**config.mk**
```make
export PLATFORM = asap7
export DESIGN_NAME = multi_button_processor_flat
export DESIGN_NICKNAME = d
export VERILOG_FILES = /design/src/rtl/multi_button_processor_pkg.sv /design/src/rtl/multi_button_processor_if.sv /design/src/rtl/button_channel.sv /design/src/rtl/multi_button_processor.sv /design/src/flat_wrapper.sv
export SDC_FILE = /design/constraint.sdc
export NUM_CORES = 1
export LEC_CHECK = 0
export BUFFER_PORTS_ARGS = -buffer_cell BUFx2_ASAP7_75t_R
export CAP_MARGIN = 30
export CORE_MARGIN = 1.5
export CORE_UTILIZATION = 68
export CORNER = TC
export CTS_BUF_LIST = BUFx8_ASAP7_75t_R
export DETAILED_ROUTE_END_ITERATION = 8
export MAX_ROUTING_LAYER = M5
export PLACE_DENSITY_LB_ADDON = 0.2
export SLEW_MARGIN = 15
export SYNTH_ARGS = -nofsm -noshare
export SYNTH_HDL_FRONTEND = slang
export SYNTH_HIERARCHICAL = 1
export SYNTH_MINIMUM_KEEP_SIZE = 0
export SYNTH_SLANG_ARGS = --single-unit
```
**constraint.sdc**
```tcl
# times in ps, capacitances in fF
create_clock -name clk_1khz -period 720 [get_ports clk_1khz]
set_input_delay 72 -clock clk_1khz [delete_from_list [all_inputs] [get_ports clk_1khz]]
set_output_delay 72 -clock clk_1khz [all_outputs]
set_load 2 [all_outputs]
```
**src/rtl/multi_button_processor_pkg.sv**
```systemverilog
// -----------------------------------------------------------------------------
// multi_button_processor_pkg
// Shared definitions for the pushbutton front end:
//   - 3-bit channel FSM state encoding (legacy-compatible localparams)
//   - event index constants used to address the per-event pulse generators
//   - cnt_width(): width of the per-channel hold/debounce counter
// -----------------------------------------------------------------------------
package multi_button_processor_pkg;

   localparam logic [2:0] IDLE     = 3'd0;
   localparam logic [2:0] DEBOUNCE = 3'd1;
   localparam logic [2:0] PRESSED  = 3'd2;
   localparam logic [2:0] LONG     = 3'd3;
   localparam logic [2:0] RELEASE  = 3'd4;

   localparam int EV_SHORT  = 0;
   localparam int EV_LONG   = 1;
   localparam int EV_REPEAT = 2;

   // The counter has to reach the largest of the three terminal values.
   function automatic int cnt_width(input int a, input int b, input int c);
      int m;
      m = a;
      if (b > m) m = b;
      if (c > m) m = c;
      return $clog2(m + 1);
   endfunction

endpackage

```
**src/rtl/multi_button_processor_if.sv**
```systemverilog
// -----------------------------------------------------------------------------
// multi_button_processor_if
// Bundles the raw button levels and the per-channel event/level outputs.
//   pushbutton_i : raw asynchronous button levels, active high
//   short_o      : short-press pulse per channel
//   long_o       : long-press pulse per channel
//   repeat_o     : auto-repeat pulse per channel
//   held_o       : debounced pressed level per channel
// Modports: master = pin/consumer side, slave = the button processor.
// -----------------------------------------------------------------------------
interface multi_button_processor_if #(
   parameter int NUM_BUTTONS = 4
);
   logic [NUM_BUTTONS-1:0] pushbutton_i;
   logic [NUM_BUTTONS-1:0] short_o;
   logic [NUM_BUTTONS-1:0] long_o;
   logic [NUM_BUTTONS-1:0] repeat_o;
   logic [NUM_BUTTONS-1:0] held_o;

   modport master (output pushbutton_i, input short_o, long_o, repeat_o, held_o);
   modport slave  (input pushbutton_i, output short_o, long_o, repeat_o, held_o);
endinterface

```
**src/rtl/button_channel.sv**
```systemverilog
// -----------------------------------------------------------------------------
// button_channel
// One pushbutton channel: 2-FF synchroniser, press/release debounce FSM and
// fixed-width pulse generators for the short/long(/repeat) events.
// Ports:
//   clk_1khz  : 1 kHz clock
//   rst_i     : synchronous reset, active high
//   btn_raw   : raw asynchronous button level
//   short_o   : short-press pulse (PULSE_WIDTH cycles)
//   long_o    : long-press pulse (PULSE_WIDTH cycles)
//   repeat_o  : auto-repeat pulse; tied low unless
//               MULTI_BUTTON_PROCESSOR_AUTO_REPEAT_EN is defined
//   held_o    : debounced pressed level (PRESSED or LONG)
// -----------------------------------------------------------------------------
module button_channel
   import multi_button_processor_pkg::*;
#(
   parameter int DEBOUNCE_TIME   = 20,
   parameter int LONG_PRESS_TIME = 1500,
   parameter int REPEAT_PERIOD   = 250,
   parameter int PULSE_WIDTH     = 10
) (
   input  logic clk_1khz,
   input  logic rst_i,
   input  logic btn_raw,
   output logic short_o,
   output logic long_o,
   output logic repeat_o,
   output logic held_o
);

   localparam int CNT_W = cnt_width(DEBOUNCE_TIME, LONG_PRESS_TIME, REPEAT_PERIOD);
   localparam int PW_W  = $clog2(PULSE_WIDTH + 1);

   localparam logic [CNT_W-1:0] DT_C     = CNT_W'(DEBOUNCE_TIME);
   localparam logic [CNT_W-1:0] DT_M1    = CNT_W'(DEBOUNCE_TIME - 1);
   localparam logic [CNT_W-1:0] LPT_M1   = CNT_W'(LONG_PRESS_TIME - 1);
`ifdef MULTI_BUTTON_PROCESSOR_AUTO_REPEAT_EN
   localparam logic [CNT_W-1:0] RP_M1    = CNT_W'(REPEAT_PERIOD - 1);
   localparam int               N_EV     = 3;
`else
   localparam int               N_EV     = 2;
`endif

   logic             sync_q1;
   logic             btn_s;
   logic [2:0]       state_q, state_d;
   logic [CNT_W-1:0] cnt_q, cnt_d;
   logic [N_EV-1:0]  fire;
   logic [N_EV-1:0]  pulse;

   // NOTE: sequential state always uses non-blocking assignments so every
   // flop samples the pre-edge value of its neighbours (the synchroniser
   // chain would collapse to one stage with blocking assignments).
   always_ff @(posedge clk_1khz) begin
      if (rst_i) begin
         sync_q1 <= 1'b0;
         btn_s   <= 1'b0;
         state_q <= IDLE;
         cnt_q   <= '0;
      end else begin
         sync_q1 <= btn_raw;
         btn_s   <= sync_q1;
         state_q <= state_d;
         cnt_q   <= cnt_d;
      end
   end

   // NOTE: every signal driven here gets a default first, so no path leaves
   // it unassigned and no latch is inferred.
   always_comb begin
      state_d = state_q;
      cnt_d   = cnt_q;
      fire    = '0;
      case (state_q)
         IDLE: begin
            if (btn_s) begin
               state_d = DEBOUNCE;
               cnt_d   = CNT_W'(1);
            end
         end
         DEBOUNCE: begin
            if (!btn_s) begin
               state_d = IDLE;
               cnt_d   = '0;
            end else if (cnt_q == DT_C) begin
               state_d = PRESSED;
               cnt_d   = '0;
            end else begin
               cnt_d = cnt_q + CNT_W'(1);
            end
         end
         PRESSED: begin
            // Release is tested first so a release on the threshold edge
            // still counts as a short press.
            if (!btn_s) begin
               fire[EV_SHORT] = 1'b1;
               state_d        = RELEASE;
               cnt_d          = '0;
            end else if (cnt_q == LPT_M1) begin
               fire[EV_LONG] = 1'b1;
               state_d       = LONG;
               cnt_d         = '0;
            end else begin
               cnt_d = cnt_q + CNT_W'(1);
            end
         end
         LONG: begin
            if (!btn_s) begin
               state_d = RELEASE;
               cnt_d   = '0;
            end
`ifdef MULTI_BUTTON_PROCESSOR_AUTO_REPEAT_EN
            else if (cnt_q == RP_M1) begin
               fire[EV_REPEAT] = 1'b1;
               cnt_d           = '0;
            end else begin
               cnt_d = cnt_q + CNT_W'(1);
            end
`endif
         end
         RELEASE: begin
            // Bounce during release only restarts the quiet-time count; it
            // can never re-enter DEBOUNCE.
            if (btn_s) begin
               cnt_d = '0;
            end else if (cnt_q == DT_M1) begin
               state_d = IDLE;
               cnt_d   = '0;
            end else begin
               cnt_d = cnt_q + CNT_W'(1);
            end
         end
         default: begin
            state_d = IDLE;
            cnt_d   = '0;
         end
      endcase
   end

   // One pulse generator per event type. The output flop is set on the same
   // edge the event fires; a re-fire reloads the count so the pulse is
   // stretched without a gap.
   for (genvar e = 0; e < N_EV; e++) begin : g_pulse
      logic [PW_W-1:0] width_q;
      logic            pulse_q;

      always_ff @(posedge clk_1khz) begin
         if (rst_i) begin
            width_q <= '0;
            pulse_q <= 1'b0;
         end else if (fire[e]) begin
            width_q <= PW_W'(PULSE_WIDTH - 1);
            pulse_q <= 1'b1;
         end else if (width_q != '0) begin
            width_q <= width_q - PW_W'(1);
         end else begin
            pulse_q <= 1'b0;
         end
      end

      assign pulse[e] = pulse_q;
   end

   assign short_o = pulse[EV_SHORT];
   assign long_o  = pulse[EV_LONG];
`ifdef MULTI_BUTTON_PROCESSOR_AUTO_REPEAT_EN
   assign repeat_o = pulse[EV_REPEAT];
`else
   assign repeat_o = 1'b0;
`endif
   assign held_o  = (state_q == PRESSED) || (state_q == LONG);

endmodule

```
**src/rtl/multi_button_processor.sv**
```systemverilog
// -----------------------------------------------------------------------------
// multi_button_processor
// N-channel pushbutton front end: one independent button_channel per input.
// Ports:
//   clk_1khz : 1 kHz clock
//   rst_i    : synchronous reset, active high
//   btn_bus  : multi_button_processor_if.slave
//              (pushbutton_i in; short_o, long_o, repeat_o, held_o out)
// Optional feature: define MULTI_BUTTON_PROCESSOR_AUTO_REPEAT_EN to enable
// repeat_o events while a button is held past the long-press threshold.
// -----------------------------------------------------------------------------
module multi_button_processor
   import multi_button_processor_pkg::*;
#(
   parameter int NUM_BUTTONS     = 4,
   parameter int DEBOUNCE_TIME   = 20,
   parameter int LONG_PRESS_TIME = 1500,
   parameter int REPEAT_PERIOD   = 250,
   parameter int PULSE_WIDTH     = 10
) (
   input  logic                     clk_1khz,
   input  logic                     rst_i,
   multi_button_processor_if.slave  btn_bus
);

   logic [NUM_BUTTONS-1:0] short_v;
   logic [NUM_BUTTONS-1:0] long_v;
   logic [NUM_BUTTONS-1:0] repeat_v;
   logic [NUM_BUTTONS-1:0] held_v;

   for (genvar i = 0; i < NUM_BUTTONS; i++) begin : g_ch
      button_channel #(
         .DEBOUNCE_TIME   (DEBOUNCE_TIME),
         .LONG_PRESS_TIME (LONG_PRESS_TIME),
         .REPEAT_PERIOD   (REPEAT_PERIOD),
         .PULSE_WIDTH     (PULSE_WIDTH)
      ) u_ch (
         .clk_1khz (clk_1khz),
         .rst_i    (rst_i),
         .btn_raw  (btn_bus.pushbutton_i[i]),
         .short_o  (short_v[i]),
         .long_o   (long_v[i]),
         .repeat_o (repeat_v[i]),
         .held_o   (held_v[i])
      );
   end

   assign btn_bus.short_o  = short_v;
   assign btn_bus.long_o   = long_v;
   assign btn_bus.repeat_o = repeat_v;
   assign btn_bus.held_o   = held_v;

endmodule

```
**src/flat_wrapper.sv**
```systemverilog
// flat-port wrapper written by rule: the top's interface ports become plain ports
module multi_button_processor_flat import multi_button_processor_pkg::*;
#(
   parameter int NUM_BUTTONS     = 4,
   parameter int DEBOUNCE_TIME   = 20,
   parameter int LONG_PRESS_TIME = 1500,
   parameter int REPEAT_PERIOD   = 250,
   parameter int PULSE_WIDTH     = 10
)
  (clk_1khz, rst_i, btn_bus_pushbutton_i, btn_bus_short_o, btn_bus_long_o, btn_bus_repeat_o, btn_bus_held_o);
  multi_button_processor_if #(.NUM_BUTTONS(NUM_BUTTONS)) btn_bus_i ();
  input  logic clk_1khz;
  input  logic rst_i;
  input wire logic [$bits(btn_bus_i.pushbutton_i)-1:0] btn_bus_pushbutton_i;
  output wire logic [$bits(btn_bus_i.short_o)-1:0] btn_bus_short_o;
  output wire logic [$bits(btn_bus_i.long_o)-1:0] btn_bus_long_o;
  output wire logic [$bits(btn_bus_i.repeat_o)-1:0] btn_bus_repeat_o;
  output wire logic [$bits(btn_bus_i.held_o)-1:0] btn_bus_held_o;
  assign btn_bus_i.pushbutton_i = btn_bus_pushbutton_i;
  assign btn_bus_short_o = btn_bus_i.short_o;
  assign btn_bus_long_o = btn_bus_i.long_o;
  assign btn_bus_repeat_o = btn_bus_i.repeat_o;
  assign btn_bus_held_o = btn_bus_i.held_o;
  multi_button_processor #(.NUM_BUTTONS(NUM_BUTTONS), .DEBOUNCE_TIME(DEBOUNCE_TIME), .LONG_PRESS_TIME(LONG_PRESS_TIME), .REPEAT_PERIOD(REPEAT_PERIOD), .PULSE_WIDTH(PULSE_WIDTH)) u_core (.clk_1khz(clk_1khz), .rst_i(rst_i), .btn_bus(btn_bus_i));
endmodule
```
**asap7_excerpts/config.mk**
```make
# Some lines of asap7/config.mk
# A value set with ?= is a default, which the design's own settings replace.
export DONT_USE_CELLS          = *x1p*_ASAP7* *xp*_ASAP7*
export DONT_USE_CELLS          += SDF* ICG*
export IO_PLACER_H             ?= M4
export IO_PLACER_V             ?= M5
export PLACE_DENSITY ?= 0.60
export MIN_ROUTING_LAYER       ?= M2
export MIN_CLK_ROUTING_LAYER   ?= M4
export MAX_ROUTING_LAYER       ?= M7
```
**asap7_excerpts/tech.lef**
```lef
# Some lines of asap7/lef/asap7_tech_1x_201209.lef
LAYER M1
  TYPE ROUTING ;
  DIRECTION VERTICAL ;
  PITCH 0.036 ;
  WIDTH 0.018 ;
END M1
LAYER M2
  TYPE ROUTING ;
  DIRECTION HORIZONTAL ;
  WIDTH 0.018 ;
  PITCH 0.045 0.036 ;
END M2
LAYER M3
  TYPE ROUTING ;
  DIRECTION VERTICAL ;
  PITCH 0.036 ;
  WIDTH 0.018 ;
END M3
LAYER M4
  TYPE ROUTING ;
  DIRECTION HORIZONTAL ;
  PITCH 0.048 ;
  WIDTH 0.024 ;
END M4
LAYER M5
  TYPE ROUTING ;
  DIRECTION VERTICAL ;
  PITCH 0.048 ;
  WIDTH 0.024 ;
END M5
LAYER M6
  TYPE ROUTING ;
  DIRECTION HORIZONTAL ;
  PITCH 0.064 ;
  WIDTH 0.032 ;
END M6
LAYER M7
  TYPE ROUTING ;
  DIRECTION VERTICAL ;
  PITCH 0.064 ;
  WIDTH 0.032 ;
  TYPE ROUTING ;
  DIRECTION VERTICAL ;
END M7
# Some lines of asap7/lef/asap7sc7p5t_28_R_1x_220121a.lef
SITE asap7sc7p5t
  CLASS CORE ;
  SIZE 0.054 BY 0.270 ;
END asap7sc7p5t
```
**asap7_excerpts/setRC.tcl**
```tcl
# Some lines of asap7/setRC.tcl
# kohm/um and fF/um, for estimates until the routed wires are extracted.
set_layer_rc -layer M2 -resistance 4.62311E-02 -capacitance 1.84542E-01
set_layer_rc -layer M3 -resistance 3.63251E-02 -capacitance 1.53955E-01
set_layer_rc -layer M4 -resistance 2.03083E-02 -capacitance 1.89434E-01
set_layer_rc -layer M5 -resistance 1.93005E-02 -capacitance 1.71593E-01
set_layer_rc -layer M6 -resistance 1.18619E-02 -capacitance 1.76146E-01
set_layer_rc -layer M7 -resistance 1.25311E-02 -capacitance 1.47030E-01
set_wire_rc -signal -resistance 3.23151E-02 -capacitance 1.73323E-01
set_wire_rc -clock -resistance 5.13971E-02 -capacitance 1.44549E-01
```
**asap7_excerpts/cells.lib**
```liberty
/* Parts of the Liberty data used for synthesis and timing (excerpt, values as in the source). It
   holds, for a selection of cell families, the type with the most instances after synthesis of the
   first run. It also covers part of the worst setup path after layout of the first run. Some of
   that path's arcs have their delay table, in full. The other tables are samples, cut to their
   first index points. Units and nominal conditions, the same in each file, are given once.
   Everything else is left out. */
/* asap7/lib/NLDM/asap7sc7p5t_AO_RVT_TT_nldm_211120.lib.gz */
library (asap7sc7p5t_AO_RVT_TT_nldm_211120) {
  delay_model : table_lookup;
  capacitive_load_unit (1,ff);
  leakage_power_unit : "1pW";
  time_unit : "1ps";
  voltage_unit : "1V";
  input_threshold_pct_fall : 50;
  input_threshold_pct_rise : 50;
  nom_temperature : 25;
  nom_voltage : 0.7;
  output_threshold_pct_fall : 50;
  output_threshold_pct_rise : 50;
  slew_lower_threshold_pct_fall : 10;
  slew_lower_threshold_pct_rise : 10;
  slew_upper_threshold_pct_fall : 90;
  slew_upper_threshold_pct_rise : 90;
  operating_conditions (PVT_0P7V_25C) {
    process : 1;
    temperature : 25;
    voltage : 0.7;
  }
  cell (AO21x1_ASAP7_75t_R) {
    area : 0.08748;
    leakage_power () {
      value : 121.333;
    }
    pin (Y) {
      direction : output;
      function : "(A1 * A2) + (B)";
    }
    pin (A1) {
      direction : input;
      capacitance : 0.556025;
    }
    pin (A2) {
      direction : input;
      capacitance : 0.57002;
    }
    pin (B) {
      direction : input;
      capacitance : 0.570737;
    }
  }
}
/* asap7/lib/NLDM/asap7sc7p5t_INVBUF_RVT_TT_nldm_220122.lib.gz */
library (asap7sc7p5t_INVBUF_RVT_TT_nldm_211120) {
  lu_table_template (delay_template_7x7_x1) {
    variable_1 : input_net_transition;
    variable_2 : total_output_net_capacitance;
  }
  cell (BUFx2_ASAP7_75t_R) {
    area : 0.0729;
    pin (Y) {
      direction : output;
      function : "A";
      timing () {
        related_pin : "A";
        timing_sense : positive_unate;
        timing_type : combinational;
        cell_rise (delay_template_7x7_x1) {
          index_1 ("5, 10, 20, 40, 80, 160, 320");
          index_2 ("1.44, 2.88, 5.76, 11.52, 23.04, 46.08, 92.16");
          values ( \
            "17.1391, 20.4947, 26.5415, 38.1179, 60.9729, 106.576, 197.685", \
            "18.9382, 22.2233, 28.3809, 39.8884, 62.7182, 108.327, 199.436", \
            "22.2077, 25.515, 31.5351, 43.0399, 65.9169, 111.526, 202.637", \
            "27.6291, 31.04, 37.1229, 48.6769, 71.4952, 117.088, 208.215", \
            "34.9755, 38.488, 44.615, 56.2311, 79.1033, 124.755, 215.846", \
            "44.65, 48.4698, 54.6971, 66.3408, 89.2373, 135.164, 226.117", \
            "56.8816, 61.3067, 67.9985, 79.7046, 102.412, 148.057, 239.265" \
          );
        }
      }
    }
    pin (A) {
      direction : input;
      capacitance : 0.534279;
    }
  }
  cell (INVx1_ASAP7_75t_R) {
    area : 0.04374;
    leakage_power () {
      value : 51.1588;
    }
    pin (Y) {
      direction : output;
      function : "!A";
      timing () {
        related_pin : "A";
        timing_sense : negative_unate;
        timing_type : combinational;
        cell_rise (delay_template_7x7_x1) {
          index_1 ("5, 10, 20, 40, 80, 160, 320");
          index_2 ("0.72, 1.44, 2.88, 5.76, 11.52, 23.04, 46.08");
          values ( \
            "6.90715, 9.84125, 15.5755, 26.9756, 49.6911, 95.0852, 185.841", \
            "8.69936, 11.6159, 17.3129, 28.738, 51.4415, 96.774, 187.526", \
            "11.5932, 15.2686, 21.1646, 32.4575, 55.0418, 100.506, 191.151", \
            "15.6899, 20.6986, 28.2361, 39.9619, 62.513, 107.798, 198.791", \
            "21.0838, 28.1233, 38.7407, 54.3196, 77.9532, 123.03, 213.516", \
            "28.5652, 38.3047, 53.061, 74.7708, 106.1, 154.007, 243.749", \
            "38.8422, 52.0426, 72.259, 102.852, 146.785, 210.057, 305.864" \
          );
        }
      }
    }
    pin (A) {
      direction : input;
      capacitance : 0.619928;
    }
  }
}
/* asap7/lib/NLDM/asap7sc7p5t_SEQ_RVT_TT_nldm_220123.lib */
library (asap7sc7p5t_SEQ_RVT_TT_nldm_220123) {
  lu_table_template (delay_template_7x7) {
    variable_1 : input_net_transition;
    variable_2 : total_output_net_capacitance;
  }
  power_lut_template (passive_power_template_7x1) {
    variable_1 : input_transition_time;
  }
  cell (DFFHQNx1_ASAP7_75t_R) {
    area : 0.2916;
    leakage_power () {
      value : 229.737;
    }
    pin (QN) {
      direction : output;
      function : "IQN";
      timing () {
        related_pin : "CLK";
        timing_sense : non_unate;
        timing_type : rising_edge;
        cell_fall (delay_template_7x7) {
          index_1 ("5, 10, 20, 40, 80, 160, 320");
          index_2 ("0.72, 1.44, 2.88, 5.76, 11.52, 23.04, 46.08");
          values ( \
            "45.3965, 50.6291, 58.9449, 71.3712, 92.0028, 130.155, 205.035", \
            "47.1353, 52.3665, 60.6831, 73.1098, 93.7363, 131.906, 206.78", \
            "50.4067, 55.6394, 63.9543, 76.3841, 97.0178, 135.181, 210.049", \
            "56.0443, 61.2689, 69.5821, 82.014, 102.663, 140.816, 215.688", \
            "63.7522, 69.0054, 77.3232, 89.7627, 110.403, 148.556, 223.446", \
            "74.2208, 79.4393, 87.7537, 100.194, 120.85, 159.017, 233.905", \
            "88.24, 93.4425, 101.744, 114.199, 134.848, 173.039, 247.907" \
          );
        }
      }
    }
    pin (CLK) {
      direction : input;
      capacitance : 0.474736;
      internal_power () {
        when : "(!D * !QN)";
        fall_power (passive_power_template_7x1) {
          index_1 ("5, 10");
          values ( \
            "0.573837, 0.570405" \
          );
        }
      }
    }
    pin (D) {
      direction : input;
      capacitance : 0.558822;
    }
    ff (IQN,IQNN) {
      clocked_on : "CLK";
      next_state : "!D";
    }
  }
}
/* asap7/lib/NLDM/asap7sc7p5t_SIMPLE_RVT_TT_nldm_211120.lib.gz */
library (asap7sc7p5t_SIMPLE_RVT_TT_nldm_211120) {
  power_lut_template (power_template_7x7_x1) {
    variable_1 : input_transition_time;
    variable_2 : total_output_net_capacitance;
  }
  cell (AND3x1_ASAP7_75t_R) {
    area : 0.08748;
    leakage_power () {
      value : 100.76;
    }
    pin (Y) {
      direction : output;
      function : "(A * B * C)";
      internal_power () {
        related_pin : "C";
        rise_power (power_template_7x7_x1) {
          index_1 ("5, 10");
          index_2 ("0.72, 1.44");
          values ( \
            "0.0961498, 0.100344", \
            "0.092988, 0.09699" \
          );
        }
      }
    }
    pin (A) {
      direction : input;
      capacitance : 0.589755;
    }
    pin (B) {
      direction : input;
      capacitance : 0.553015;
    }
    pin (C) {
      direction : input;
      capacitance : 0.55229;
    }
  }
  cell (NOR2x1_ASAP7_75t_R) {
    area : 0.08748;
    leakage_power () {
      value : 82.0628;
    }
    pin (Y) {
      direction : output;
      function : "(!A * !B)";
    }
    pin (A) {
      direction : input;
      capacitance : 1.00136;
    }
    pin (B) {
      direction : input;
      capacitance : 1.01718;
    }
  }
}
```
* Yosys cells after proc, flatten, opt, wreduce, memory -nomap -nowiden *
Cells that the tools add are included.

storage, ports and cells
  bits of input ports = 6
  output and inout port bits = 16
  register bits = 104

operators by class
  muxes and demuxes = 120
  equal/unequal tests = 60
  reduce and logical (&&, ||, !) cells = 40
  add/sub/neg operators = 12

operator list
  kind                                                                 count
  11-bit 2-to-1 mux                                                    32
  11-bit one-hot mux with 5 select lines                               4
  3-bit 2-to-1 mux                                                     32
  11-bit by 5-bit == test with 1-bit output (second input constant)    8
  4-bit 2-to-1 mux                                                     16
  3-bit one-hot mux with 5 select lines                                4
  2-bit inequality test (second input constant)                        24
  11-bit by 1-bit adder with 11-bit output (second input constant)     4
  11-bit == test (second input constant)                               4
  4-bit nonzero test                                                   8
  4-bit by 1-bit subtractor with 4-bit output (second input constant)  8
  1-bit 2-to-1 mux                                                     28
  3-bit by 2-bit == test with 1-bit output (second input constant)     8
  3-bit inequality test (second input constant)                        8
  6-bit AND reduction                                                  4
  2-bit nonzero test                                                   8
  2-bit OR reduction                                                   8
  3-bit by 1-bit == test with 1-bit output (second input constant)     4
  3-bit == test (second input constant)                                4
  3-bit zero test                                                      4
  2-bit 2-to-1 mux                                                     4
  2-bit AND reduction                                                  4
  1-bit logical OR                                                     4

* Logic depth before layout (Yosys ltp) *
Gate-level depths: netlist of the first run.

  word-level depth = 5
  mapped depth = 7

* Cells and area by module *
Netlist of the first run, hierarchy kept.

by module, submodules not included
  module                                    instances  seq. area each (um^2)  area an instance (um^2)  cells each
  button_channel (u_core.g_ch[0].u_ch ...)  3          7.582                  19.960                   147
  button_channel (u_core.g_ch[3].u_ch)      1          7.582                  19.698                   148

* Worst setup path after synthesis of the first run *
OpenSTA, ideal clock, no wires.

  path kind = register -> register
  start point = register u_core.g_ch[3].u_ch.btn_s
  end point = register u_core.g_ch[3].u_ch.cnt_q[6]
  buffers on the path = 1
  clock period less this slack = 271.4 ps
  arrival time = 251.2 ps
  library setup time = 20.2 ps
  data required time = 699.8 ps
  setup slack = 448.6 ps
  stages on the path, launching flop included = 7
  path through = DFFHQNx1 > AND3x1 > OA21x2 > BUFx6f > OR3x4 > XOR2x2 > AND3x2

on the way
  cells in the longest elaborated chain, start to end = 2
  elaborated cells between the ends (all ways) = 7

RTL lines
  item                                                                                  RTL line               source
  start: declaration                                                                    button_channel.sv:46   logic btn_s;
  start signal: assignment                                                              button_channel.sv:63   btn_s <= sync_q1;
  11-bit 2-to-1 mux (tied with other cells)                                             button_channel.sv:125  if (btn_s) begin
  11-bit one-hot mux with 5 select lines / 2-bit AND reduction (equally long branches)  --
  end signal: assignment                                                                button_channel.sv:65   cnt_q <= cnt_d;
  end: declaration                                                                      button_channel.sv:48   logic [CNT_W-1:0] cnt_q, cnt_d;

Parallel ways exist; a longest one is shown, timed or not.
A chain may end at the register's enable or synchronous reset.

* Final worst setup path of the first run *
  start point = register u_core.g_ch[2].u_ch.state_q[1]
  end point = output port btn_bus_held_o[2]

on the way
  cells in the longest elaborated chain, start to end = 2
  elaborated cells between the ends (all ways) = 3

RTL lines
  item                                      RTL line               source
  start: declaration                        button_channel.sv:47   logic [2:0] state_q, state_d;
  start signal: assignment                  button_channel.sv:64   state_q <= state_d;
  3-bit by 2-bit == test with 1-bit output  button_channel.sv:172  assign held_o = (state_q == PRESSED) || (state_q == LONG);
  1-bit logical OR (*)                      button_channel.sv:172
  end: declaration                          flat_wrapper.sv:18     output wire logic [$bits(btn_bus_i.held_o)-1:0] btn_bus_held_o;

Mark *: on every way between the ends. The rest lies on a longest branch, timed or not.

* Use of the excerpt's cells after synthesis of the first run *
cells by type
  cell type         count  total area (um^2)
  DFFHQNx1          104    30.326
  INVx1             54     2.362
  AND3x1            48     4.199
  NOR2x1            37     3.237
  AO21x1            31     2.712
  BUFx2             18     1.312
  other types (29)  297    35.429
  total             589    79.578

* Cell delays on the worst setup path of the routed design of the first run *
Extracted parasitics: loads include the wires, and delays are computed at the effective capacitance, not at the whole load.

launch
  path kind = register -> output
  clock arrival at the launching flip-flop = 54.9 ps

arcs
  cell type  timing arc  edges       input wire delay (ps)  input slew (ps)  fanout  output load (fF)  cell delay (ps)
  DFFHQNx1   CLK->QN     rise->fall  0.0                    18.7             8       7.24              80.7
  INVx1      A->Y        fall->rise  1.1                    65.3             4       2.63              33.2
  AND2x2     B->Y        rise->rise  0.1                    39.2             3       2.27              31.0
  BUFx2      A->Y        rise->rise  0.2                    16.5             1       2.25              22.8

end of the path
  arrival time = 224.3 ps
  data required time = 648.0 ps
  setup slack = 423.7 ps

==> flow_metrics.py, run 1 <==
metrics = {
    "critical_path": {
        "crit_arrival_ps": 224,
        "cp_num_buf_inv": 2,
        "ff2ff_path_depth": 5,
        "crit_type": "flop to output pin",
        "r2r-end": "u_core/g_ch[3].u_ch/cnt_q[8]",
        "critPathTopFamily": "flip-flops",
        "cp.required_ps": 648,
        "crit_path_end_kind": "output pin",
        "max_stage_delay_ps": 81,
        "r2r_slack_ps": 424,
        "cpMaxStageDelayCell": "DFFHQNx1",
        "cp_cell_sequence": "INVx1, AND2x2, BUFx2",
        "reg2reg_from": "u_core/g_ch[3].u_ch/state_q[0]",
        "crit_path_start_kind": "flop",
        "worstSetupStartpoint": "u_core/g_ch[2].u_ch/state_q[1]",
        "crit_fanout": 8,
    },
    "grt": {
        "grt_pass1_wl_um": 2050,
        "grt_pass1_vias": 4755,
        "gr-total-overflow": 0,
        "grt_max_degree": 40,
        "groute.usage.overall_pct": 10.1,
    },
    "yosys": {
        "syn_area_sq_um": 79.6,
        "synth_area_leaders": "DFFHQNx1, AND3x1, NOR2x1",
        "ys_seq_elements": 104,
        "yosys_warnings": 37,
        "synth_area_per_cell_sq_um": 0.135,
        "yosys.area.top_type": "DFFHQNx1",
        "seq_area_frac_synth_pct": 38.1,
        "syn_nets": 595,
        "ys_types": 35,
        "synth_cells": 589,
        "yosys.area.top_type_share_pct": 38.1,
    },
    "drt": {
        "drtPass1Iterations": 4,
        "post_drt_wl_per_cell_um": 1.82,
        "drtAntennaViolNets": 0,
        "m2Wirelength_um": 488,
        "drtIter0Drc": 122,
        "wl_m3_um": 606,
        "totalWireLength_um": 1200,
        "drc": 0,
        "wl_m4_um": 87,
        "num_vias": 5091,
        "viasPerCell": 7.74,
    },
    "clocking": {
        "cts_max_level": 3,
        "cts_buffers": 9,
        "clk_latency_ps": 55,
        "cts-hold-fix-buffers": 0,
        "post-cts-setup-buffers": 0,
        "clock-sinks": 104,
        "clkTransAtPathRegs_ps": 19,
        "ctsLongestPathBuffers": 2,
        "root_buffer": "BUFx8",
        "cts_tree": "done",
        "cts-resized-gates": 0,
    },
    "hold_path": {
        "min-delay-start": "btn_bus_pushbutton_i[2]",
        "hold-path-endpoint": "u_core/g_ch[2].u_ch/sync_q1",
        "min_path_type": "input port to flop",
        "hold_depth": 2,
    },
    "cells_and_area": {
        "fin_util_pct": 70.7,
        "nFillCells": 596,
        "n_antenna_cell": 0,
        "multi_input_area_sq_um": 41.9,
        "seqCellArea_sq_um": 30.3,
        "nets": 583,
        "drive_gt1_share_pct": 22.9,
        "area_delta_synth_final_pct": 1.06,
    },
    "timing": {
        "grt_setup_unrepaired": "false",
        "hold_viol": 0,
        "fin_tns_setup_ps": 0,
        "max_freq_ghz": 3.37,
        "min_period_ps": 296,
        "tightest_slew_ps": 138,
        "maxSlewViolCount": 0,
        "relSlewSlack_pct": 56.9,
        "finalClockSkew_ps": 3.24,
        "timing.final.crit_share_pct": 41.2,
        "setup_violations": 0,
    },
    "pwr": {
        "p_leak_nw": 68.0,
        "ir_drop_uv": 4520,
        "powerDensity_nw_per_um2": 7270,
    },
    "flow_run": {
        "drv_cap": 0,
    },
    "floorplanning": {
        "row_count": 39,
        "core_sq_um": 114,
        "dieArea_sq_um": 191,
        "initial_utilization_pct": 70.0,
        "io_pins": 22,
        "die_w_um": 13.8,
        "die_y_um": 13.8,
    },
    "run_status": {
        "status": "finished, final reports clean",
    },
    "placed_design": {
        "port_buffers": 17,
        "hpwl_um": 849,
        "gp_congestion": 0.567,
    },
}
==> per-stage QoR <==
step                hold WS [ps]  area (sq um)  instances  worst slack (ps)  power [W]
floorplan                   48.9          79.6        589               449   0.000496
global placement            49.0          78.4        644               407   0.000478
detailed placement          50.0          78.4        644               404   0.000484
CTS                         33.1          80.4        658               424   0.000585
global route                31.8          80.4        658               415   0.000602
finish                      34.0          80.4        658               424   0.000585
==> state kept, by name, summed over array words and instances (netlist names) <==
signal	count
u_core/g_ch.u_ch/cnt_q	44
u_core/g_ch.u_ch/g_pulse.width_q	32
u_core/g_ch.u_ch/state_q	12
u_core/g_ch.u_ch/btn_s	4
u_core/g_ch.u_ch/long_o	4
u_core/g_ch.u_ch/short_o	4
u_core/g_ch.u_ch/sync_q1	4
==> power breakdown <==
group	total, W	switching [W]	internal, W	leakage, nW
combinational	0.000212	0.000110	0.000102	42.3
clock	0.000105	0.0000557	0.0000494	2.67
sequential	0.000267	0.0000430	0.000224	23.1
==> cell families after synthesis <==
family                    after synthesis  synth area share, %
and+or+nand+nor                       248                 31.1
AOI/OAI and AO/OA                     114                 16.7
DFF                                   104                 38.1
buffers and inverters                  95                 8.98
xor gates and xnor gates               24                 4.84
other                                   4                0.220
==> worst max path at each step <==
stage	end	cells after the start	slack, ps
final	btn_bus_held_o[2]	3	424
after global routing	btn_bus_held_o[2]	3	415
after floorplan	u_core/g_ch[3].u_ch/cnt_q[6]	6	449
after detailed placement	u_core/g_ch[2].u_ch/state_q[2]	4	404
after CTS	btn_bus_held_o[2]	3	424
after global placement	u_core/g_ch[2].u_ch/cnt_q[4]	4	407
==> placed cells by master (no fill, tap or decap), types with 6 or more instances in the layout <==
| cell type | n |
|---|---|
| AND2x2 | 19 |
| AND3x1 | 48 |
| AND4x1 | 25 |
| AND4x2 | 13 |
| AO21x1 | 31 |
| AOI211x1 | 7 |
| AOI21x1 | 16 |
| AOI221x1 | 6 |
| BUFx2 | 17 |
| BUFx8 | 10 |
| DFFHQNx1 | 104 |
| INVx1 | 55 |
| NAND2x1 | 18 |
| NOR2x1 | 37 |
| NOR3x1 | 7 |
| OA211x2 | 7 |
| OA21x2 | 25 |
| OAI21x1 | 15 |
| OR3x1 | 26 |
| OR4x1 | 24 |
| OR5x1 | 13 |
| XNOR2x2 | 11 |
| XOR2x2 | 13 |
==> final cells by class <==
| type | instances | share of cell area (%) |
|---|---|---|
| Clock inverter | 4 | 0.344 |
| Sequential cell | 104 | 37.7 |
| Multi-Input combinational cell | 386 | 52.1 |
| Tie cell | 4 | 0.218 |
| Timing Repair Buffer | 18 | 1.65 |
| Clock buffer | 10 | 2.18 |
| Tap cell | 78 | 2.83 |
| Inverter | 54 | 2.94 |
==> cell usage after synthesis, drive strengths merged <==
master,number
INV,54
TIELO,4
DFFHQN,104
AOI21,16
AOI221,6
AO21,31
OR4,24
XNOR2,11
AND3,52
BUF,41
AO211,3
NAND2,18
AND4,38
OR2,3
AO32,4
NOR2,37
OR5,13
OA21,25
AOI211,7
NAND3,4
OR3,27
AND5,6
OA211,7
NOR3,7
AND2,19
XOR2,13
OAI21,15
==> metal layers <==
layer	up-vias	part of all wire, %	track usage, %
M7	-	0	-
M6	0	0	-
M1	2063	-	-
M3	234	51	15.5
M5	0	1.5	1.57
M2	2774	41	18.0
M4	20	7.2	2.43
No activity file was read; power rests on OpenSTA's default activity.
==> inputs of run 2 (changes only) <==
CORE_UTILIZATION = 64   (was 68)
clock period = 300 ps   (was 720 ps; I/O delays follow)
==> run 2 against run 1 <==
Final area is 3.7% higher. Sequential power is 130% higher. Core utilization is 1.3 points lower. Cell count is 5.3% higher. Hold slack worse by 27 ps. Sequential share of layout area is 1.3 points lower. Total power is 150% higher.
==> flow_metrics.py, run 2 (same netlist as run 1, synthesis figures left out) <==
metrics = {
    "timing": {
        "min_period_ps": 287,
        "timing.final.crit_share_pct": 95.6,
        "finalClockSkew_ps": 4.29,
        "tightest_slew_ps": 120,
        "setup_ws_ps": 13.3,
        "max_freq_ghz": 3.49,
        "relSlewSlack_pct": 62.4,
        "fin_tns_setup_ps": 0,
        "grt_setup_unrepaired": "false",
        "hold_slack_ps": 7.29,
        "setup_violations": 0,
        "maxSlewViolCount": 0,
        "hold_viol": 0,
    },
    "cells_and_area": {
        "mostFrequentLayoutCells": "DFFHQNx1, INVx1, AND3x1, NOR2x1, AO21x1",
        "max_flop_register": "u_core/g_ch.u_ch/cnt_q",
        "final_common_cell": "DFFHQNx1",
        "drive_gt1_share_pct": 27.2,
        "largestRegisters": "u_core/g_ch.u_ch/cnt_q: 44 flops, u_core/g_ch.u_ch/g_pulse.width_q: 32 flops, u_core/g_ch.u_ch/state_q: 12 flops",
        "area_delta_synth_final_pct": 4.78,
        "n_antenna_cell": 0,
        "largest_reg_flops": 44,
        "nets": 614,
    },
    "clocking": {
        "clkTransAtPathRegs_ps": 21,
        "clk_latency_ps": 56,
        "cts_max_level": 3,
        "post-cts-setup-buffers": 0,
        "cts_buffers": 9,
        "root_buffer": "BUFx8",
        "cts_tree": "done",
        "ctsLongestPathBuffers": 2,
        "clock-sinks": 104,
    },
    "pwr": {
        "ir_drop_uv": 10500,
        "power.switching_w": 0.000514,
        "combinationalPowerShare_pct": 38.3,
        "clkPwrFrac_pct": 18.6,
        "p_int_w": 0.000931,
        "power_w": 0.00145,
        "p_leak_nw": 73.1,
        "power_switching_share_pct": 35.6,
        "powerDensity_nw_per_um2": 17300,
        "seqPwrFrac_pct": 43.1,
    },
    "grt": {
        "grt_pass1_wl_um": 2070,
        "groute.usage.overall_pct": 9.94,
        "grt_pass1_vias": 4777,
        "grt_max_degree": 20,
        "gr-total-overflow": 0,
    },
    "critical_path": {
        "cp.required_ps": 343,
        "reg2reg_from": "u_core/g_ch[3].u_ch/state_q[1]",
        "crit_fanout": 10,
        "worstSetupStartpoint": "u_core/g_ch[3].u_ch/state_q[1]",
        "crit_arrival_ps": 330,
        "cp-endpoint": "u_core/g_ch[3].u_ch/cnt_q[9]",
        "critPathTopFamily": "simple AND/OR/NAND/NOR gates",
        "cp_cell_sequence": "INVx1, OR4x1, AOI21x1, OR4x1, AND4x2",
        "cpMaxStageDelayCell": "DFFHQNx1",
        "r2r-end": "u_core/g_ch[3].u_ch/cnt_q[9]",
        "r2r_slack_ps": 13,
        "max_stage_delay_ps": 78,
        "cp_num_buf_inv": 1,
        "cp_common_cell": "OR4x1",
        "cp_num_cells": 5,
        "crit_path_end_kind": "flop",
        "ff2ff_path_depth": 5,
        "crit_path_start_kind": "flop",
        "crit_type": "flop to flop",
    },
    "placed_design": {
        "gp_congestion": 0.550,
        "dp_slack_ps": 15.4,
        "port_buffers": 17,
        "hpwl_um": 873,
    },
    "floorplanning": {
        "core_sq_um": 120,
        "die_y_um": 14.2,
        "dieArea_sq_um": 200,
        "initial_utilization_pct": 66.2,
        "row_count": 40,
        "io_pins": 22,
        "die_w_um": 14.2,
    },
    "hold_path": {
        "hold_depth": 3,
        "min_path_type": "input port to flop",
    },
    "drt": {
        "viasPerCell": 7.47,
        "drc": 0,
        "num_vias": 5174,
        "totalWireLength_um": 1220,
        "post_drt_wl_per_cell_um": 1.76,
        "drtPass1Iterations": 4,
        "drtAntennaViolNets": 0,
        "drtIter0Drc": 109,
    },
    "flow_run": {
        "drv_cap": 0,
    },
    "run_status": {
        "status": "finished, final reports clean",
    },
}
[run 2: final cells by class]
class                           instances  area (sq um)
Fill cell                             588          36.8
Tie cell                                4         0.175
Tap cell                               80          2.33
Inverter                               54          2.36
Clock inverter                          6         0.525
Timing Repair Buffer                   49          3.98
Clock buffer                           10          1.75
Sequential cell                       104          30.3
Multi-Input combinational cell        386          41.9
[run 2: per-layer routing]
layer,wire length [um],global-route usage (%),vias to the layer above
M6,0,-,0
M3,612,15.2,201
M7,0,-,-
M5,16,1.45,0
M4,72,2.40,14
M1,-,-,2127
M2,515,18.1,2832
[run 2: worst register-to-register path, stage delays in order (launching register included)]
cell and delay [ps]:
DFFHQNx1 78, INVx1 28, OR4x1 54, AOI21x1 24, OR4x1 44, AND4x2 47
[run 2: per-stage QoR]
step / instances / area (sq um) / util (%)
4_1_cts: 693 / 83.4 / 69.4
3_3_place_gp: 673 / 80.8 / 67.3
5_1_grt: 693 / 83.4 / 69.4
6_report: 693 / 83.4 / 69.4
2_1_floorplan: 589 / 79.6 / -
3_5_place_dp: 673 / 80.8 / 67.3
[run 2: repair_timing]
item                      4_1_cts  5_1_grt
resized for setup               0        0
hold endpoints to repair        4        0
hold buffers                    4        0
[run 2: power groups by stage]
stage,Combinational [W],Sequential (W),Clock (W)
final,0.000554,0.000624,0.000269
after global routing,0.000581,0.000630,0.000284
after CTS,0.000552,0.000624,0.000272
after detailed placement,0.000549,0.000640,0
after global placement,0.000542,0.000638,0
after floorplan,0.000594,0.000596,0
[run 2: how the worst min path moves through the flow]
stage	start	endpoint	slack [ps]
3_5_place_dp	u_core/g_ch[0].u_ch/sync_q1	u_core/g_ch[0].u_ch/btn_s	49
3_3_place_gp	u_core/g_ch[2].u_ch/sync_q1	u_core/g_ch[2].u_ch/btn_s	49
4_1_cts	btn_bus_pushbutton_i[3]	u_core/g_ch[3].u_ch/sync_q1	7
2_1_floorplan	btn_bus_pushbutton_i[0]	u_core/g_ch[0].u_ch/sync_q1	36
5_1_grt	btn_bus_pushbutton_i[2]	u_core/g_ch[2].u_ch/sync_q1	5
6_report	btn_bus_pushbutton_i[3]	u_core/g_ch[3].u_ch/sync_q1	7
==> inputs of run 3 (changes only) <==
CORE_UTILIZATION = 48   (was 64)
CTS_BUF_LIST = BUFx4_ASAP7_75t_R BUFx8_ASAP7_75t_R BUFx16f_ASAP7_75t_R   (was BUFx8_ASAP7_75t_R)
==> run 3 against run 2 <==
Final area is 0.96% higher. Sequential power is 2% lower. Combinational power is 2% higher. Maximum frequency is 0.21% higher. Sequential share of layout area is 0.35 points lower. Worst setup slack better by 0.59 ps. Largest cell class unchanged. Largest power group unchanged.
==> flow_metrics.py, run 3 (same netlist as run 1, synthesis figures left out) <==
metrics = {
    "critical_path": {
        "worstSetupStartpoint": "u_core/g_ch[3].u_ch/state_q[0]",
        "crit_fanout": 10,
        "critPathTopFamily": "simple AND/OR/NAND/NOR gates",
        "cp_common_cell": "OR4x1",
        "crit_path_start_kind": "flop",
        "crit_type": "flop to flop",
        "r2r_slack_ps": 14,
        "crit_path_end_kind": "flop",
        "cp_cell_sequence": "INVx1, OR4x1, AOI21x1, OR4x1, AND4x2",
        "cpMaxStageDelayCell": "DFFHQNx1",
        "cp.required_ps": 355,
        "crit_arrival_ps": 341,
        "reg2reg_from": "u_core/g_ch[3].u_ch/state_q[0]",
        "ff2ff_path_depth": 5,
        "max_stage_delay_ps": 81,
        "r2r-end": "u_core/g_ch[3].u_ch/cnt_q[9]",
        "cp_num_buf_inv": 1,
    },
    "timing": {
        "grt_setup_unrepaired": "false",
        "max_freq_ghz": 3.50,
        "hold_viol": 0,
        "tightest_slew_ps": 116,
        "fin_tns_setup_ps": 0,
        "timing.final.crit_share_pct": 95.4,
        "relSlewSlack_pct": 63.7,
        "maxSlewViolCount": 0,
        "hold_slack_ps": 10.2,
        "min_period_ps": 286,
        "finalClockSkew_ps": 4.69,
        "setup_violations": 0,
    },
    "grt": {
        "m2_usage_pct": 14.1,
        "grt_pass1_vias": 4803,
        "grt_max_degree": 17,
        "use_m4_pct": 2.26,
        "m3_usage_pct": 12.2,
        "top_usage_layer": "M2",
        "grt_pass1_wl_um": 2080,
        "gr-total-overflow": 0,
        "groute.usage.overall_pct": 7.96,
    },
    "placed_design": {
        "port_buffers": 17,
        "gp_congestion": 0.578,
        "dp_cells": 690,
        "hpwl_um": 886,
    },
    "cells_and_area": {
        "largestRegisters": "u_core/g_ch.u_ch/cnt_q: 44 flops, u_core/g_ch.u_ch/g_pulse.width_q: 32 flops, u_core/g_ch.u_ch/state_q: 12 flops",
        "max_flop_register": "u_core/g_ch.u_ch/cnt_q",
        "drive_gt1_share_pct": 28.2,
        "fin_cells": 715,
        "n_antenna_cell": 0,
        "area_delta_synth_final_pct": 5.79,
        "largest_reg_flops": 44,
        "nets": 622,
        "mostFrequentLayoutCells": "DFFHQNx1, INVx1, AND3x1, NOR2x1",
        "final_common_cell": "DFFHQNx1",
    },
    "pwr": {
        "power_switching_share_pct": 35.3,
        "seqPwrFrac_pct": 42.8,
        "combinationalPowerShare_pct": 39.4,
        "power.switching_w": 0.000506,
        "clkPwrFrac_pct": 17.8,
        "p_leak_nw": 73.7,
        "p_int_w": 0.000929,
        "ir_drop_uv": 5010,
        "powerDensity_nw_per_um2": 17000,
    },
    "clocking": {
        "clock-sinks": 104,
        "clkTransAtPathRegs_ps": 30,
        "clk_latency_ps": 67,
        "cts_buffers": 9,
        "ctsLongestPathBuffers": 2,
        "root_buffer": "BUFx4",
        "cts_max_level": 3,
        "cts_tree": "done",
        "post-cts-setup-buffers": 0,
    },
    "floorplanning": {
        "initial_utilization_pct": 48.8,
        "row_count": 47,
        "die_y_um": 15.9,
        "io_pins": 22,
        "dieArea_sq_um": 252,
        "core_sq_um": 163,
        "die_w_um": 15.9,
    },
    "drt": {
        "drtAntennaViolNets": 0,
        "wl_m4_um": 91,
        "post_drt_wl_per_cell_um": 1.74,
        "wl_m3_um": 608,
        "drtIter0Drc": 116,
        "drtPass1Iterations": 3,
        "totalWireLength_um": 1240,
        "viasPerCell": 7.10,
        "m2Wirelength_um": 524,
        "num_vias": 5076,
        "drc": 0,
    },
    "hold_path": {
        "hold_depth": 3,
        "min_path_type": "input port to flop",
        "min-delay-start": "rst_i",
        "hold-path-endpoint": "u_core/g_ch[3].u_ch/short_o",
    },
    "run_status": {
        "status": "finished, final reports clean",
    },
    "flow_run": {
        "drv_cap": 0,
    },
}
[run 3: cell types whose count changed in the layout (fill, tap and decap cells not counted)]
cell	previous run	this run
BUFx16f	0	2
BUFx2	21	26
BUFx3	28	31
BUFx4	0	10
BUFx8	10	1
INVx4	1	0
INVx6	2	0
[run 3: how the worst max path moves through the flow]
| stage | end | slack [ps] | cells after the start |
|---|---|---|---|
| final | u_core/g_ch[3].u_ch/cnt_q[9] | 14 | 5 |
| after global routing | u_core/g_ch[3].u_ch/cnt_q[9] | 6 | 5 |
| after CTS | u_core/g_ch[3].u_ch/cnt_q[9] | 15 | 5 |
| after detailed placement | u_core/g_ch[3].u_ch/cnt_q[8] | 17 | 4 |
| after global placement | u_core/g_ch[3].u_ch/cnt_q[8] | 20 | 4 |
| after floorplan | u_core/g_ch[3].u_ch/cnt_q[6] | 29 | 6 |
[run 3: area by class of cell]
type                       instances  area (sq um)
clock buffer                      13          1.84
clock inverter                     3         0.204
fill                             821          78.9
inverter                          54          2.36
multi-input combinational        386          41.9
sequential                       104          30.3
tap                               94          2.74
tie                                4         0.175
timing repair buffer              57          4.61
[run 3: what timing repair did]
item / CTS / global route
hold buffers: 9 / 0
resized for setup: 0 / 0
endpoints found under the hold margin: 8 / 0
[run 3: power by group through the flow]
| stage | Sequential [W] | Combinational [W] | Clock, W |
|---|---|---|---|
| 2_1_floorplan | 0.000596 | 0.000594 | 0 |
| 3_3_place_gp | 0.000631 | 0.000556 | 0 |
| 3_5_place_dp | 0.000631 | 0.000562 | 0 |
| 4_1_cts | 0.000613 | 0.000566 | 0.000262 |
| 5_1_grt | 0.000620 | 0.000593 | 0.000272 |
| 6_report | 0.000614 | 0.000565 | 0.000256 |
[run 3: per-stage QoR]
step                      total power (W)  setup WS (ps)  util (%)  area [sq um]
after floorplan                   0.00119           28.6         -          79.6
after global placement            0.00119           20.4      50.0          81.5
after global routing              0.00149           6.31      51.6          84.2
final                             0.00143           13.9      51.6          84.2
after detailed placement          0.00119           16.6      50.0          81.5
after CTS                         0.00144           15.4      51.6          84.2
[run 3: metal layers]
layer	up-vias	part of all wire, %
M1	2143	-
M2	2716	42
M3	200	49
M4	17	7.3
M5	0	1.3
M6	0	0
M7	-	0
[run 3: worst reg2reg max path: stages, from the launching register on]
cell      delay, ps
DFFHQNx1         81
INVx1            24
OR4x1            52
AOI21x1          24
OR4x1            47
AND4x2           46
